## config.mk

```make
export PLATFORM = ihp-sg13g2
export DESIGN_NAME = sar_search
export DESIGN_NICKNAME = d
export VERILOG_FILES = /design/src/rtl/sar_search.sv
export SDC_FILE = /design/constraint.sdc
export NUM_CORES = 1
export LEC_CHECK = 0
export ABC_AREA = 1
export BUFFER_PORTS_ARGS = -buffer_cell sg13g2_buf_2
export CAP_MARGIN = 20
export CORE_ASPECT_RATIO = 1.75
export CORE_MARGIN = 30
export CORE_UTILIZATION = 45
export CTS_CLUSTER_SIZE = 4
export DETAILED_ROUTE_END_ITERATION = 12
export GPL_TIMING_DRIVEN = 0
export HOLD_SLACK_MARGIN = 0.05
export PLACE_DENSITY = 0.65
export SKIP_LAST_GASP = 1
export SYNTH_ARGS = -nofsm -noshare
export SYNTH_HDL_FRONTEND = slang
export SYNTH_SLANG_ARGS = --single-unit
```

## constraint.sdc

```tcl
create_clock -name clk -period 2.5 [get_ports clk]
set_input_delay 0.125 -clock clk [delete_from_list [all_inputs] [get_ports clk]]
set_output_delay 0.125 -clock clk [all_outputs]
set_load 0.005 [all_outputs]
```

## src/rtl/sar_search.sv

```systemverilog
// sar_search -- drives the trial operand of an external magnitude comparator
// and recovers the comparator's unknown reference value from its 1-bit result.
//
// Two search strategies, chosen per search by `mode`:
//   mode=0  binary (successive approximation), exactly WIDTH comparisons
//   mode=1  linear count-up from 0, stops on the first cmp_in=0 or at max
//
// Each trial is held for SETTLE cycles; cmp_in is sampled on the edge that
// ends the hold, and the next trial is loaded on that same edge.
//
// Ports:
//   clk     in   rising-edge clock
//   nReset  in   synchronous, active-low reset (clears all outputs)
//   start   in   request a search; accepted only while idle
//   mode    in   0 = binary, 1 = linear; latched when start is accepted
//   cmp_in  in   comparator result: 1 when reference >= trial
//   trial   out  [WIDTH-1:0] value presented to the comparator
//   busy    out  search in progress
//   done    out  one-cycle pulse; result/found/steps valid from here on
//   result  out  [WIDTH-1:0] largest trial confirmed with cmp_in=1, else 0
//   found   out  result was confirmed by a cmp_in=1 sample
//   steps   out  [WIDTH:0] comparisons performed in the last search
module sar_search #(
  parameter int WIDTH  = 8,
  parameter int SETTLE = 1
) (
  input  logic             clk,
  input  logic             nReset,
  input  logic             start,
  input  logic             mode,
  input  logic             cmp_in,
  output logic [WIDTH-1:0] trial,
  output logic             busy,
  output logic             done,
  output logic [WIDTH-1:0] result,
  output logic             found,
  output logic [WIDTH:0]   steps
);

  typedef enum logic [1:0] {IDLE, RUN, FIN} state_t;

  localparam logic [3:0]       SETTLE_LAST = 4'(SETTLE - 1);
  localparam logic [WIDTH-1:0] TOP_BIT     = {1'b1, {(WIDTH-1){1'b0}}};
  localparam logic [WIDTH-1:0] MAX_VAL     = '1;
  localparam logic [WIDTH-1:0] ONE_W       = WIDTH'(1);
  localparam logic [WIDTH:0]   ONE_S       = (WIDTH+1)'(1);

  state_t           state, state_nxt;
  logic [WIDTH-1:0] trial_nxt, result_nxt;
  logic [WIDTH-1:0] mask, mask_nxt;     // one-hot: bit under test in binary mode
  logic [WIDTH:0]   steps_nxt;
  logic [3:0]       cnt, cnt_nxt;       // cycles the current trial has been held
  logic             found_nxt;
  logic             mode_q, mode_nxt;
  logic [WIDTH-1:0] decided;

  // Binary decision for the bit under test: keep it when the reference is
  // at least the trial, otherwise drop it. Bits above are already settled.
  function automatic logic [WIDTH-1:0] bin_decide(input logic [WIDTH-1:0] t,
                                                  input logic [WIDTH-1:0] m,
                                                  input logic             c);
    return c ? t : (t & ~m);
  endfunction

  assign decided = bin_decide(trial, mask, cmp_in);
  assign busy    = (state == RUN);
  assign done    = (state == FIN);

  // State and datapath registers
  always_ff @(posedge clk) begin
    if (!nReset) begin
      state  <= IDLE;
      trial  <= '0;
      result <= '0;
      found  <= 1'b0;
      steps  <= '0;
      cnt    <= '0;
      mask   <= '0;
      mode_q <= 1'b0;
    end else begin
      state  <= state_nxt;
      trial  <= trial_nxt;
      result <= result_nxt;
      found  <= found_nxt;
      steps  <= steps_nxt;
      cnt    <= cnt_nxt;
      mask   <= mask_nxt;
      mode_q <= mode_nxt;
    end
  end

  // Next-state and datapath update
  always_comb begin
    state_nxt  = state;
    trial_nxt  = trial;
    result_nxt = result;
    found_nxt  = found;
    steps_nxt  = steps;
    cnt_nxt    = cnt;
    mask_nxt   = mask;
    mode_nxt   = mode_q;

    case (state)
      IDLE: begin
        if (start) begin
          state_nxt  = RUN;
          mode_nxt   = mode;
          steps_nxt  = '0;
          result_nxt = '0;
          found_nxt  = 1'b0;
          cnt_nxt    = '0;
          mask_nxt   = TOP_BIT;
          trial_nxt  = mode ? '0 : TOP_BIT;
        end
      end

      RUN: begin
        if (cnt != SETTLE_LAST) begin
          cnt_nxt = cnt + 4'd1;
        end else begin
          // Sample edge: consume cmp_in and move straight to the next trial.
          cnt_nxt   = '0;
          steps_nxt = steps + ONE_S;
          if (!mode_q) begin
            found_nxt = found | cmp_in;
            if (mask[0]) begin
              result_nxt = decided;
              state_nxt  = FIN;
            end else begin
              mask_nxt  = mask >> 1;
              trial_nxt = decided | (mask >> 1);
            end
          end else begin
            if (cmp_in) begin
              if (trial == MAX_VAL) begin
                // No wrap: the reference is the top of the range.
                result_nxt = trial;
                found_nxt  = 1'b1;
                state_nxt  = FIN;
              end else begin
                trial_nxt = trial + ONE_W;
              end
            end else begin
              // First failing trial ends the search; the previous trial was
              // the last one confirmed, unless there was none.
              result_nxt = (trial != '0) ? (trial - ONE_W) : '0;
              found_nxt  = (trial != '0);
              state_nxt  = FIN;
            end
          end
        end
      end

      FIN: begin
        state_nxt = IDLE;
      end

      default: begin
        state_nxt = IDLE;
      end
    endcase
  end

endmodule

```

== Word level (Yosys, flattened, before mapping) ==
Index checks and enable logic that the tools add are counted.
Storage, ports and cells
  register bits after elaboration: 41
  bits of input ports: 5
  output and inout port bits: 28
  logic and storage cells: 83
Cells by class
  add/sub/neg operators: 4
  equality and inequality tests: 12
  multiplexer cells: 41
  bitwise operators: 4
  reductions and logical operators: 13
Operators with widths (count)
  $mux W8: 19
  $pmux W8 S2: 3
  $mux W9: 2
  $pmux W9 S2: 1
  $mux W2: 6
  $reduce_and A4 Y1: 3
  $reduce_and A5 Y1: 2
  $add A9 B1 Y9 const B: 1
  $add A8 B1 Y8 const B: 1
  $and A8 B8 Y8: 1
  $eq A8 B8 Y1 const B: 1
  $mux W4: 2
  $ne A2 B2 Y1 const B: 4
  $not A8 Y8: 1
  $or A8 B7 Y8: 1
  $pmux W4 S2: 1
  $reduce_bool A8 Y1: 1
  $sub A8 B1 Y8 const B: 1
  $ne A3 B3 Y1 const B: 2
  $reduce_and A6 Y1: 1
  $mux W1: 5
  $add A4 B1 Y4 const B: 1
  $ne A4 B3 Y1 const B: 1
  $pmux W2 S2: 1
  other kinds (11): 12

== Depth between registers and ports, before layout ==
Gate-level depths: netlist of the first run.
  depth in word-level cells: 8
  gate-level depth with buffers: 11
  gate-level depth less buffers: 11

== Least setup slack after synthesis of the first run ==
No wires, ideal clock.
  path kind: flip-flop to flip-flop
  start: register trial[0]
  end: register result[5]
  library setup time: 118 ps
  data arrival time: 1133 ps
  data required time: 2382 ps
  path slack: 1249 ps
  cell stages (with the launch flop): 9
  buffers on the path: 0
  clock period less this slack: 1251 ps
  cells stage by stage: dfrbpq_1 nand3_1 nor3_2 nand4_1 nand3_1 nand2_2 nor2_2 nand2_1 nor2b_1
Between the ends
  word-level cells in the longest chain between the ends: 6
  elaborated cells on any way between the ends: 10
  classes of those cells: add/sub (1); eq/ne (2); mux (5); reduce/logical (2)
Ends and longest elaborated chain
  start: declaration: line 32  | output logic [WIDTH-1:0] trial,
  start signal: assignment: line 82  | trial <= trial_nxt;
  $sub A8 B1 Y8 or $reduce_bool A8 Y1 (tied branches): line 146  | result_nxt = (trial != '0) ? (trial - ONE_W) : '0;
  $mux W8: line 146
  $mux W8: line 134  | if (cmp_in) begin
  $mux W8: line 124  | if (!mode_q) begin
  $mux W8: line 118  | if (cnt != SETTLE_LAST) begin
  $pmux W8 S2: line 103  | case (state)
  end signal: assignment: line 83  | result <= result_nxt;
  end: declaration: line 35  | output logic [WIDTH-1:0] result,
Several ways; a longest one is shown, not always the timed one. The select of a mux whose other input is x is not followed.
A chain may end at the register's enable or synchronous reset.

== Worst setup path after layout of the first run ==
  start: register trial[1]
  end: register state[0]
Between the ends
  word-level cells in the longest chain between the ends: 3
Ends and longest elaborated chain
  $eq A8 B8 Y1: line 135  | if (trial == MAX_VAL) begin
  $ne A4 B3 Y1 (no source line)
  $reduce_and A4 Y1 (no source line)
  end signal: assignment: line 81  | state <= state_nxt;
  end: declaration: line 48  | state_t state, state_nxt;
Every way passes these cells.

==> key figures, run 1 <==
Placement
  – DP HPWL: 8.29 mm
  – Port bufs: 31
  – Post-placement cell count: ~440
  – Routability-driven placement congestion ratio: approximately 0.5
  – Placement Cell Area: 5230 um^2

Timing
  – Tmin final: 1.93 ns
  – Final Hold Viols: 0
  – Clock skew: roughly 0.0074 ns
  – Setup repair after global routing missed its margin: false
  – F_max: roughly 520 MHz
  – Final worst path period share: ~77%
  – Pins Over Slew Limit: 0
  – Max-fanout violation count: 0
  – Hold Slack: 0.113 ns
  – Max_slew headroom: slightly below 90%
  – Slew @ Worst Pin: ~0.33 ns
  – Setup violators final: 0
  – Post-Route Setup TNS: 0 ns

Routing
  – DRT antenna net count: 0
  – Iter 0 DRT Violations: 196
  – Routed WL: 10.1 mm
  – Pre-antenna DRT Iters: 4
  – DR vias: ~2.5k
  – DRC errors left: 0
  – Drt wl/cell: between 20 and 25 um
  – Metal3 WL post-DR: 3.75 mm
  – Vias per inst: between 5 and 6
  – Routed length on Metal4: approximately 700 um
  – WL Metal2: ~5.7 mm

Power
  – Clock power frac: 20.3%
  – Power Density: 274 nW/um^2
  – Peak VDD IR: roughly 2.5 mV
  – Seq pwr share: 64.2%
  – Leak: 295 nW
  – Switch Pwr: 329 uW
  – Logic pwr share: ~16%
  – Internal: approximately 1.2 mW
  – Switching Share: ~22%

Finish
  – Share of cells above drive strength 1: 11.6%
  – Filler cell count: roughly 620
  – Syn-to-layout area delta: 18.8%
  – Final net count: between 400 and 500
  – Final Non-Filler Cells: around 460
  – Final instance area: 5400 um^2
  – Diode count: 0
  – Area occupied by multi-input gates: approximately 2200 um^2
  – Register area: 2010 um^2
  – Finished Core Util: between 50% and 60%

CTS
  – Clk Tree Root Cell: buf_4
  – Num CTS Buffers: 9
  – Worst skew pair latency: 0.23 ns
  – Post-CTS sizing: 0
  – Reg clk slew, reported paths: 0.05 ns
  – CTS tree: done
  – Clock Tree Buf Depth: 2
  – Num Clock Sinks: just over 40
  – H-tree depth: 3
  – Hold Buf Count CTS: 0
  – Setup Buffers After CTS: 0

Synth
  – Yosys warnings: 1
  – Mux cell area share after synthesis: 0%
  – Synthesized flop and latch total: 41
  – Area leader, netlist: dfrbpq_1
  – Synth cell types: 26
  – Mean Syn Cell Area: roughly 13 um^2
  – Post-synthesis sequential area ratio: approximately 44%
  – Top FF cell, synth: dfrbpq_1
  – Synth area leaders: dfrbpq_1, nand2_1, nor2_1
  – Main combinational cell family by area after synthesis: simple AND/OR/NAND/NOR gates
  – Top-area cell type share of the netlist area: between 40% and 50%
  – Compound-Gate Fraction of Synth Area: 11.1%
  – Post-synthesis simple-gate area fraction: 37.4%
  – Mapped cell area: between 4000 and 5000 um^2
  – Xor-xnor portion of the synthesized cell area: less than 1%
  – Synthesized netlist cell count: between 300 and 400

Die
  – Ports: 33
  – Initial core utilization: between 40% and 50%
  – Tap Count: 0
  – Die width: approximately 140 um
  – Placeable Area: 9970 um^2
  – Die Ht: between 150 and 200 um
  – Die area: about 26,000 um^2
  – FP Rows: 35

Critical path
  – Crit path DAT: 2.05 ns
  – Setup Crit Path Kind: flip-flop to flip-flop
  – CP Max Fanout: 8
  – CP startpoint kind: flip-flop
  – Kind of end point of the critical path: flip-flop
  – Critical Path RT: between 2 and 3 ns

Global route
  – Largest net degree at the start of global routing: 9
  – GRT overflow: 0
  – Vias in the first global route: between 2k and 2.5k
  – Total GRT Usage: under 10%
  – First-pass GRT wire length: ~16 mm
  – Initial antenna violation count: 0

Status
  – Status: finished clean

Hold path
  – Tightest Hold Check Type: input pin to flip-flop

Flow run
  – Max_cap viols: 0
[critical path, cell delays in order, from the launching register on]
cell,delay (ns)
dfrbpq_1,0.20
buf_1,0.18
nand3_1,0.23
nor3_2,0.19
nand4_1,0.28
nand3_1,0.17
buf_8,0.11
buf_1,0.15
nand3_1,0.14
nor3_1,0.11
nor2_1,0.06
[state kept, by name, indices dropped and copies added (netlist names)]
| signal | cells |
|---|---|
| mask | 8 |
| trial | 8 |
| steps | 9 |
| cnt | 4 |
| state | 2 |
| mode_q | 1 |
| result | 8 |
| found | 1 |
[cells in the mapped netlist, types with 2 or more instances]
cell,instances
nand2_2,3
nor2_1,50
nor2_2,4
xnor2_1,3
inv_1,33
buf_1,8
o21ai_1,12
nor3_1,14
nand4_1,8
nor2b_1,5
a21oi_1,38
and3_1,2
dfrbpq_1,41
a22oi_1,2
nand3_1,21
nand2_1,83
nor4_1,3
nand3b_1,2
and2_1,2
inv_2,3
nand2b_1,10
[path summary, 6_finish.rpt]
kind	from	to	slack, ns	depth (start not counted)
max	trial[1]	state[0]	0.57	10
min	mode	mode_q	0.11	3
max reg2reg	trial[1]	state[0]	0.57	10
min reg2reg	steps[8]	steps[8]	0.29	1
[power groups by stage]
| stage | combinational [mW] | sequential [mW] | clock, mW |
|---|---|---|---|
| 2_1_floorplan | 0.145 | 0.960 | 0 |
| 3_3_place_gp | 0.220 | 0.964 | 0 |
| 3_5_place_dp | 0.232 | 0.964 | 0 |
| 4_1_cts | 0.233 | 0.952 | 0.310 |
| 5_1_grt | 0.262 | 0.954 | 0.337 |
| 6_report | 0.230 | 0.951 | 0.301 |
[cells by family (layout without fill, tap and decap cells)]
logic type | after synthesis | count (layout)
DFF | 41 | 41
other | 1 | 41
xor gates and xnor gates | 3 | 3
AOI/OAI and AO/OA | 54 | 54
buffers and inverters | 45 | 108
and+or+nand+nor | 208 | 208
[cell usage in the layout, fill, tap and decap left out, types with 3 or more instances in the layout]
cell | synthesis | final
nand3_1 | 21 | 21
nor3_1 | 14 | 14
nand2_2 | 3 | 3
nor2_2 | 4 | 4
nor2_1 | 50 | 50
dfrbpq_1 | 41 | 41
xnor2_1 | 3 | 3
nand4_1 | 8 | 8
nand2b_1 | 10 | 10
buf_1 | 8 | 24
a21oi_1 | 38 | 38
tiehi | 1 | 41
buf_4 | 0 | 9
o21ai_1 | 12 | 12
inv_2 | 3 | 3
buf_2 | 0 | 31
inv_1 | 33 | 40
nor4_1 | 3 | 3
nand2_1 | 83 | 83
nor2b_1 | 5 | 5
[layer usage]
metal   track usage [%]  share of wire (%)  vias to the layer above
Metal1                -                  -                     1339
Metal2             15.5                 56                     1065
Metal3             7.49                 37                       92
Metal4            0.246                6.7                        0
Metal5                0                  0                        -
[per-stage QoR]
| step | power [mW] | worst slack (ns) |
|---|---|---|
| after CTS | 1.49 | 0.629 |
| after global placement | 1.18 | 0.903 |
| after global routing | 1.55 | 0.422 |
| final | 1.48 | 0.567 |
| after detailed placement | 1.20 | 0.655 |
| after floorplan | 1.10 | 1.25 |
[area by class of cell]
type / instances / area share [%]
clock inverter: 7 / 0.705
inverter: 36 / 3.73
clock buffer: 9 / 2.42
timing repair buffer: 47 / 7.35
buffer: 9 / 1.51
sequential: 41 / 37.2
multi-input combinational: 265 / 41.6
tie: 41 / 5.51
No activity file was read; power rests on OpenSTA's default activity.
==> inputs of run 2 (changes only) <==
==> constraint.sdc (replaced) <==
create_clock -name clk -period 1.95 [get_ports clk]
set_input_delay 0.0975 -clock clk [delete_from_list [all_inputs] [get_ports clk]]
set_output_delay 0.0975 -clock clk [all_outputs]
set_load 0.005 [all_outputs]
==> key figures, run 2 (synthesis gave the netlist of run 1 again) <==
Status
  – Status: finished clean

Finish
  – Max FFs per register: 9 (unchanged)
  – Finished Core Util: 54.4% (+0.16 points)
  – Commonest non-fill, non-tap cells in the layout: nand2_1, nor2_1, dfrbpq_1, tiehi, inv_1
  – Syn-to-layout area delta: 19.2%
  – Most common cell after layout, fill and taps aside: nand2_1
  – Final net count: 457 (+0.44%)
  – Most flops, register: steps
  – Share of cells above drive strength 1: 11.8% (+0.17 points)
  – Diode count: 0 (unchanged)
  – Final instance area: 5420 um^2 (+0.30%)

Routing
  – Routed WL: 10.1 mm (unchanged)
  – Vias per inst: 5.54 (+0.92%)
  – DR vias: 2,530 (+1.4%)
  – Metal3 WL post-DR: 3.76 mm (+0.40%)
  – WL Metal2: 5.66 mm (-0.84%)
  – DRC errors left: 0 (unchanged)
  – DRT antenna net count: 0 (unchanged)
  – Routed length on Metal4: 714 um (+4.7%)
  – Pre-antenna DRT Iters: 4 (unchanged)
  – Iter 0 DRT Violations: 166 (-15%)
  – Drt wl/cell: 22.2 um (-0.44%)

CTS
  – Clock Tree Buf Depth: 2 (unchanged)
  – Worst skew pair latency: 0.23 ns (about the same)
  – H-tree depth: 3 (unchanged)
  – Num CTS Buffers: 9 (unchanged)
  – Num Clock Sinks: 41 (unchanged)
  – CTS tree: done
  – Clk Tree Root Cell: buf_4
  – Reg clk slew, reported paths: 0.05 ns (about the same)
  – Post-CTS sizing: 0 (unchanged)

Global route
  – GRT overflow: 0 (unchanged)
  – Vias in the first global route: 2,470 (unchanged)
  – Total GRT Usage: 5.59% (unchanged)
  – Initial antenna violation count: 0 (unchanged)
  – Largest net degree at the start of global routing: 9 (unchanged)
  – First-pass GRT wire length: 15.9 mm (unchanged)

Die
  – Die width: 136 um (unchanged)
  – Die Ht: 193 um (unchanged)
  – Initial core utilization: 45.6% (unchanged)
  – Placeable Area: 9970 um^2 (unchanged)
  – FP Rows: 35 (unchanged)
  – Tap Count: 0 (unchanged)
  – Die area: 26,200 um^2 (unchanged)
  – Ports: 33 (unchanged)

Hold path
  – Tightest Hold Check Type: input pin to flip-flop
  – Hold_sp: mode
  – Hold Path Sink: mode_q
  – Hold path depth: 3 (unchanged)

Timing
  – Final worst path period share: 92.8% (+15 points)
  – F_max: 553 MHz (+6.8%)
  – Slew @ Worst Pin: 0.343 ns (+0.00967 ns)
  – Clock skew: 0.00800 ns (+0.000618 ns)
  – Tmin final: 1.81 ns (-0.124 ns)
  – Pins Over Slew Limit: 0 (unchanged)
  – Max_slew headroom: 86.3% (-0.39 points)
  – Max-fanout violation count: 0 (unchanged)
  – Setup violators final: 0 (unchanged)
  – Final Hold Viols: 0 (unchanged)
  – Hold Slack: 0.0875 ns (-0.0251 ns)

Power
  – Logic pwr share: 15.5% (about the same)
  – Leak: 295 nW (-0.31%)
  – Seq pwr share: 64.2% (about the same)
  – Total power: 1.90 mW (+28%)
  – Power Density: 351 nW/um^2 (+28%)
  – Switch Pwr: 422 uW (+28%)
  – Switching Share: 22.2% (about the same)
  – Clock power frac: 20.3% (about the same)
  – Peak VDD IR: 3.22 mV (+29%)
  – Internal: 1.48 mW (+28%)

Critical path
  – Worst r2r src: trial[0]
  – Crit path DAT: 1.93 ns (-0.12 ns)
  – R2R Path End: state[0]
  – Setup Crit Path Kind: flip-flop to flip-flop
  – Critical Path RT: 2.07 ns (-0.55 ns)
  – Kind of end point of the critical path: flip-flop
  – CP Max Fanout: 8 (unchanged)
  – R2r setup slk: 0.14 ns (-0.43 ns)
  – CP startpoint kind: flip-flop
  – R2R cell count: 11 (+1)

Flow run
  – Max_cap viols: 0 (unchanged)

Placement
  – Routability-driven placement congestion ratio: 0.498 (unchanged)
  – DP HPWL: 8.29 mm (unchanged)
  – Placement Cell Area: 5230 um^2 (unchanged)
  – Port bufs: 31 (unchanged)
[run 2: routing by layer]
metal / up-vias / share of wire (%) / global-route usage, %
Metal3: 89 / 37 / 7.49
Metal1: 1346 / - / -
Metal4: 0 / 7.0 / 0.246
Metal5: - / 0 / 0
Metal2: 1095 / 56 / 15.5
[run 2: repair_timing]
item | CTS | global route
setup buffers | 0 | 2
hold buffers | 0 | 0
endpoints found under the setup margin | 0 | 8
[run 2: power groups by stage]
stage	registers [mW]	clock network (mW)	logic [mW]
3_3_place_gp	1.24	0	0.282
3_5_place_dp	1.24	0	0.298
6_report	1.22	0.385	0.295
2_1_floorplan	1.23	0	0.186
5_1_grt	1.22	0.432	0.336
4_1_cts	1.22	0.397	0.299
[run 2: worst max path at each step]
stage	from	to	slack [ns]	cells past startpoint
3_5_place_dp	trial[0]	state[0]	0.11	10
5_1_grt	trial[1]	state[1]	-0.01	10
3_3_place_gp	trial[0]	result[5]	0.35	8
6_report	trial[0]	state[0]	0.14	11
2_1_floorplan	trial[0]	result[5]	0.70	8
4_1_cts	trial[0]	state[0]	0.08	10
[run 2: worst max-delay path, stage by stage, from the launching register on]
cell and delay, ns:
dfrbpq_1 0.21, buf_1 0.18, nand3_1 0.23, nor3_2 0.19, nand4_1 0.13, buf_2 0.12
nand3_1 0.08, buf_8 0.10, buf_1 0.16, nand3_1 0.14, nor3_1 0.11, nor2_1 0.05
[run 2: layout make-up]
type | instances | area (um^2)
fillers | 624 | 4550
plain buffers | 9 | 81.6
repair buffers | 49 | 414
tie cells | 41 | 298
flip-flops and latches | 41 | 2010
clock inverters | 7 | 38.1
inverters | 36 | 201
multi-input cells | 265 | 2250
clock buffers | 9 | 131
[run 2: through the flow]
| stage | TNS, ns | setup slack (ns) | std cells |
|---|---|---|---|
| 3_5_place_dp | 0 | 0.105 | 439 |
| 6_report | 0 | 0.141 | 457 |
| 5_1_grt | -0.0130 | -0.0101 | 457 |
| 2_1_floorplan | 0 | 0.699 | 392 |
| 3_3_place_gp | 0 | 0.353 | 423 |
| 4_1_cts | 0 | 0.0789 | 455 |
==> inputs of run 3 (changes only) <==
--- a/config.mk
+++ b/config.mk
@@ -6,16 +6,15 @@
 export NUM_CORES = 1
 export LEC_CHECK = 0
 export ABC_AREA = 1
-export BUFFER_PORTS_ARGS = -buffer_cell sg13g2_buf_2
 export CAP_MARGIN = 20
 export CORE_ASPECT_RATIO = 1.75
 export CORE_MARGIN = 30
 export CORE_UTILIZATION = 45
 export CTS_CLUSTER_SIZE = 4
 export DETAILED_ROUTE_END_ITERATION = 12
+export DONT_BUFFER_PORTS = 1
 export GPL_TIMING_DRIVEN = 0
 export HOLD_SLACK_MARGIN = 0.05
-export PLACE_DENSITY = 0.65
 export SKIP_LAST_GASP = 1
 export SYNTH_ARGS = -nofsm -noshare
 export SYNTH_HDL_FRONTEND = slang
==> key figures, run 3 (synthesis gave the netlist of run 1 again) <==
Critical path
  – Critical path cell sequence: inv_1, nand2_2, inv_2, buf_1, nand2_1, nand2_2, inv_2, o21ai_1, a21oi_2, buf_1, nand2b_1, a21oi_1
  – Largest stage delay, worst path: 0.20 ns (-0.03 ns)
  – CP startpoint kind: flip-flop
  – R2R cell count: 12 (+1)
  – R2r setup slk: 0.23 ns (+0.09 ns)
  – Critical Path RT: 2.05 ns (-0.02 ns)
  – Setup Crit Path Kind: flip-flop to flip-flop
  – CP Max Fanout: 8 (unchanged)
  – Crit path DAT: 1.82 ns (-0.11 ns)
  – Worst r2r src: state[1]
  – Kind of end point of the critical path: flip-flop
  – R2R Path End: trial[0]
  – Worst-path cell with the longest stage delay: dfrbpq_1

Hold path
  – Tightest Hold Check Type: input pin to flip-flop
  – Hold_sp: start
  – Hold Path Sink: mode_q
  – Hold path depth: 2 (-1)

Routing
  – DRC errors left: 0 (unchanged)
  – Pre-antenna DRT Iters: 4 (unchanged)
  – Routed WL: 9.91 mm (-2.2%)
  – Drt wl/cell: 23.3 um (+5.2%)
  – Routed length on Metal4: 993 um (+39%)
  – Vias per inst: 5.76 (+4.0%)
  – DR vias: 2,446 (-3.3%)
  – WL Metal2: 5.08 mm (-10%)
  – Metal3 WL post-DR: 3.84 mm (+2.0%)
  – Iter 0 DRT Violations: 107 (-36%)
  – DRT antenna net count: 0 (unchanged)

Timing
  – Setup repair after global routing missed its margin: false
  – Slew @ Worst Pin: 0.318 ns (-0.0244 ns)
  – Tmin final: 1.72 ns (-0.0903 ns)
  – Clock skew: 0.00378 ns (-0.00422 ns)
  – Max_slew headroom: 87.3% (+0.98 points)
  – Max-fanout violation count: 0 (unchanged)
  – Final worst path period share: 88.1% (-4.6 points)
  – Final Hold Viols: 0 (unchanged)
  – Setup violators final: 0 (unchanged)
  – Post-Route Setup TNS: 0 ns (unchanged)
  – Pins Over Slew Limit: 0 (unchanged)
  – F_max: 582 MHz (+5.3%)

CTS
  – Clock Tree Buf Depth: 2 (unchanged)
  – Worst skew pair latency: 0.23 ns (about the same)
  – Num CTS Buffers: 9 (unchanged)
  – CTS tree: done
  – Num Clock Sinks: 41 (unchanged)
  – H-tree depth: 3 (unchanged)
  – Post-CTS sizing: 0 (unchanged)
  – Reg clk slew, reported paths: 0.05 ns (about the same)
  – Clk Tree Root Cell: buf_4

Global route
  – First-pass GRT wire length: 15.7 mm (-1.5%)
  – Largest net degree at the start of global routing: 10 (+1)
  – Initial antenna violation count: 0 (unchanged)
  – Vias in the first global route: 2,379 (-3.7%)
  – Total GRT Usage: 5.53% (-0.054 points)
  – GRT overflow: 0 (unchanged)

Placement
  – DP HPWL: 8.00 mm (-3.4%)
  – Port bufs: 0 (-100%)
  – Routability-driven placement congestion ratio: 0.497 (-0.12%)

Status
  – Status: finished clean

Die
  – Die width: 136 um (unchanged)
  – Initial core utilization: 45.6% (unchanged)
  – Tap Count: 0 (unchanged)
  – Ports: 33 (unchanged)
  – Placeable Area: 9970 um^2 (unchanged)
  – Die Ht: 193 um (unchanged)
  – FP Rows: 35 (unchanged)
  – Die area: 26,200 um^2 (unchanged)

Finish
  – Filler cell count: 631 (+1.1%)
  – Commonest non-fill, non-tap cells in the layout: nand2_1, nor2_1, dfrbpq_1, tiehi, inv_1
  – Area occupied by multi-input gates: 2250 um^2 (unchanged)
  – Diode count: 0 (unchanged)
  – Share of cells above drive strength 1: 5.41% (-6.4 points)
  – Syn-to-layout area delta: 13.0%
  – Most flops, register: steps
  – Final net count: 425 (-7.0%)
  – Max FFs per register: 9 (unchanged)
  – Most common cell after layout, fill and taps aside: nand2_1
  – Register area: 2010 um^2 (unchanged)

Power
  – Peak VDD IR: 7.73 mV (+140%)
  – Leak: 310 nW (+5.1%)
  – Power Density: 364 nW/um^2 (+3.8%)
  – Total power: 1.87 mW (-1.6%)

Flow run
  – Max_cap viols: 0 (unchanged)
run 3: cell count changes in the layout (fill, tap and decap cells not counted), sizes merged:
cell / delta
buf: -33
dlygate4sd3: +1
run 3: power breakdown:
group          internal (mW)  switching [mW]
combinational         0.0820           0.177
sequential              1.20          0.0341
clock                  0.180           0.201
run 3: worst max-delay path, delay by kind of cell, from the launching register on:
family,cells,cell delay (ns)
simple gates,4,0.45
buf+inv,5,0.61
compound gates,3,0.31
flops,1,0.20
run 3: cell type report:
type                    instances  share of cell area [%]
multi-input cells             265                    43.7
tie cells                      41                    5.79
repair buffers                 17                    2.61
clock buffers                   9                    2.54
inverters                      36                    3.92
flip-flops and latches         41                    39.1
plain buffers                   9                    1.59
clock inverters                 7                   0.741
run 3: how the worst max path moves through the flow:
| stage | start | slack [ns] | cells past startpoint | to |
|---|---|---|---|---|
| 3_5_place_dp | trial[0] | 0.16 | 8 | state[1] |
| 5_1_grt | trial[1] | 0.03 | 9 | state[1] |
| 6_report | state[1] | 0.23 | 12 | trial[0] |
| 3_3_place_gp | trial[0] | 0.33 | 8 | result[5] |
| 2_1_floorplan | trial[0] | 0.70 | 8 | result[5] |
| 4_1_cts | trial[0] | 0.14 | 8 | state[1] |
run 3: through the flow:
step           cell area, um^2  worst slack (ns)  instances  util, %  hold WS [ns]
2_1_floorplan             4840             0.699        392        -         0.236
3_3_place_gp              4840             0.330        392     48.5         0.242
3_5_place_dp              4940             0.165        406     49.5         0.251
4_1_cts                   5120             0.135        423     51.4        0.0567
5_1_grt                   5140            0.0348        425     51.6        0.0649
6_report                  5140             0.231        425     51.6        0.0664
run 3: layer usage:
metal | vias up | part of all wire (%) | track usage, %
Metal5 | - | 0 | 0
Metal4 | 0 | 10 | 0.370
Metal2 | 1066 | 51 | 14.9
Metal1 | 1281 | - | -
Metal3 | 99 | 39 | 7.71
run 3: repair_timing:
action,4_1_cts,5_1_grt
endpoints found under the hold margin,1,0
setup endpoints to repair,0,3
setup buffers,0,2
hold buffers,1,0
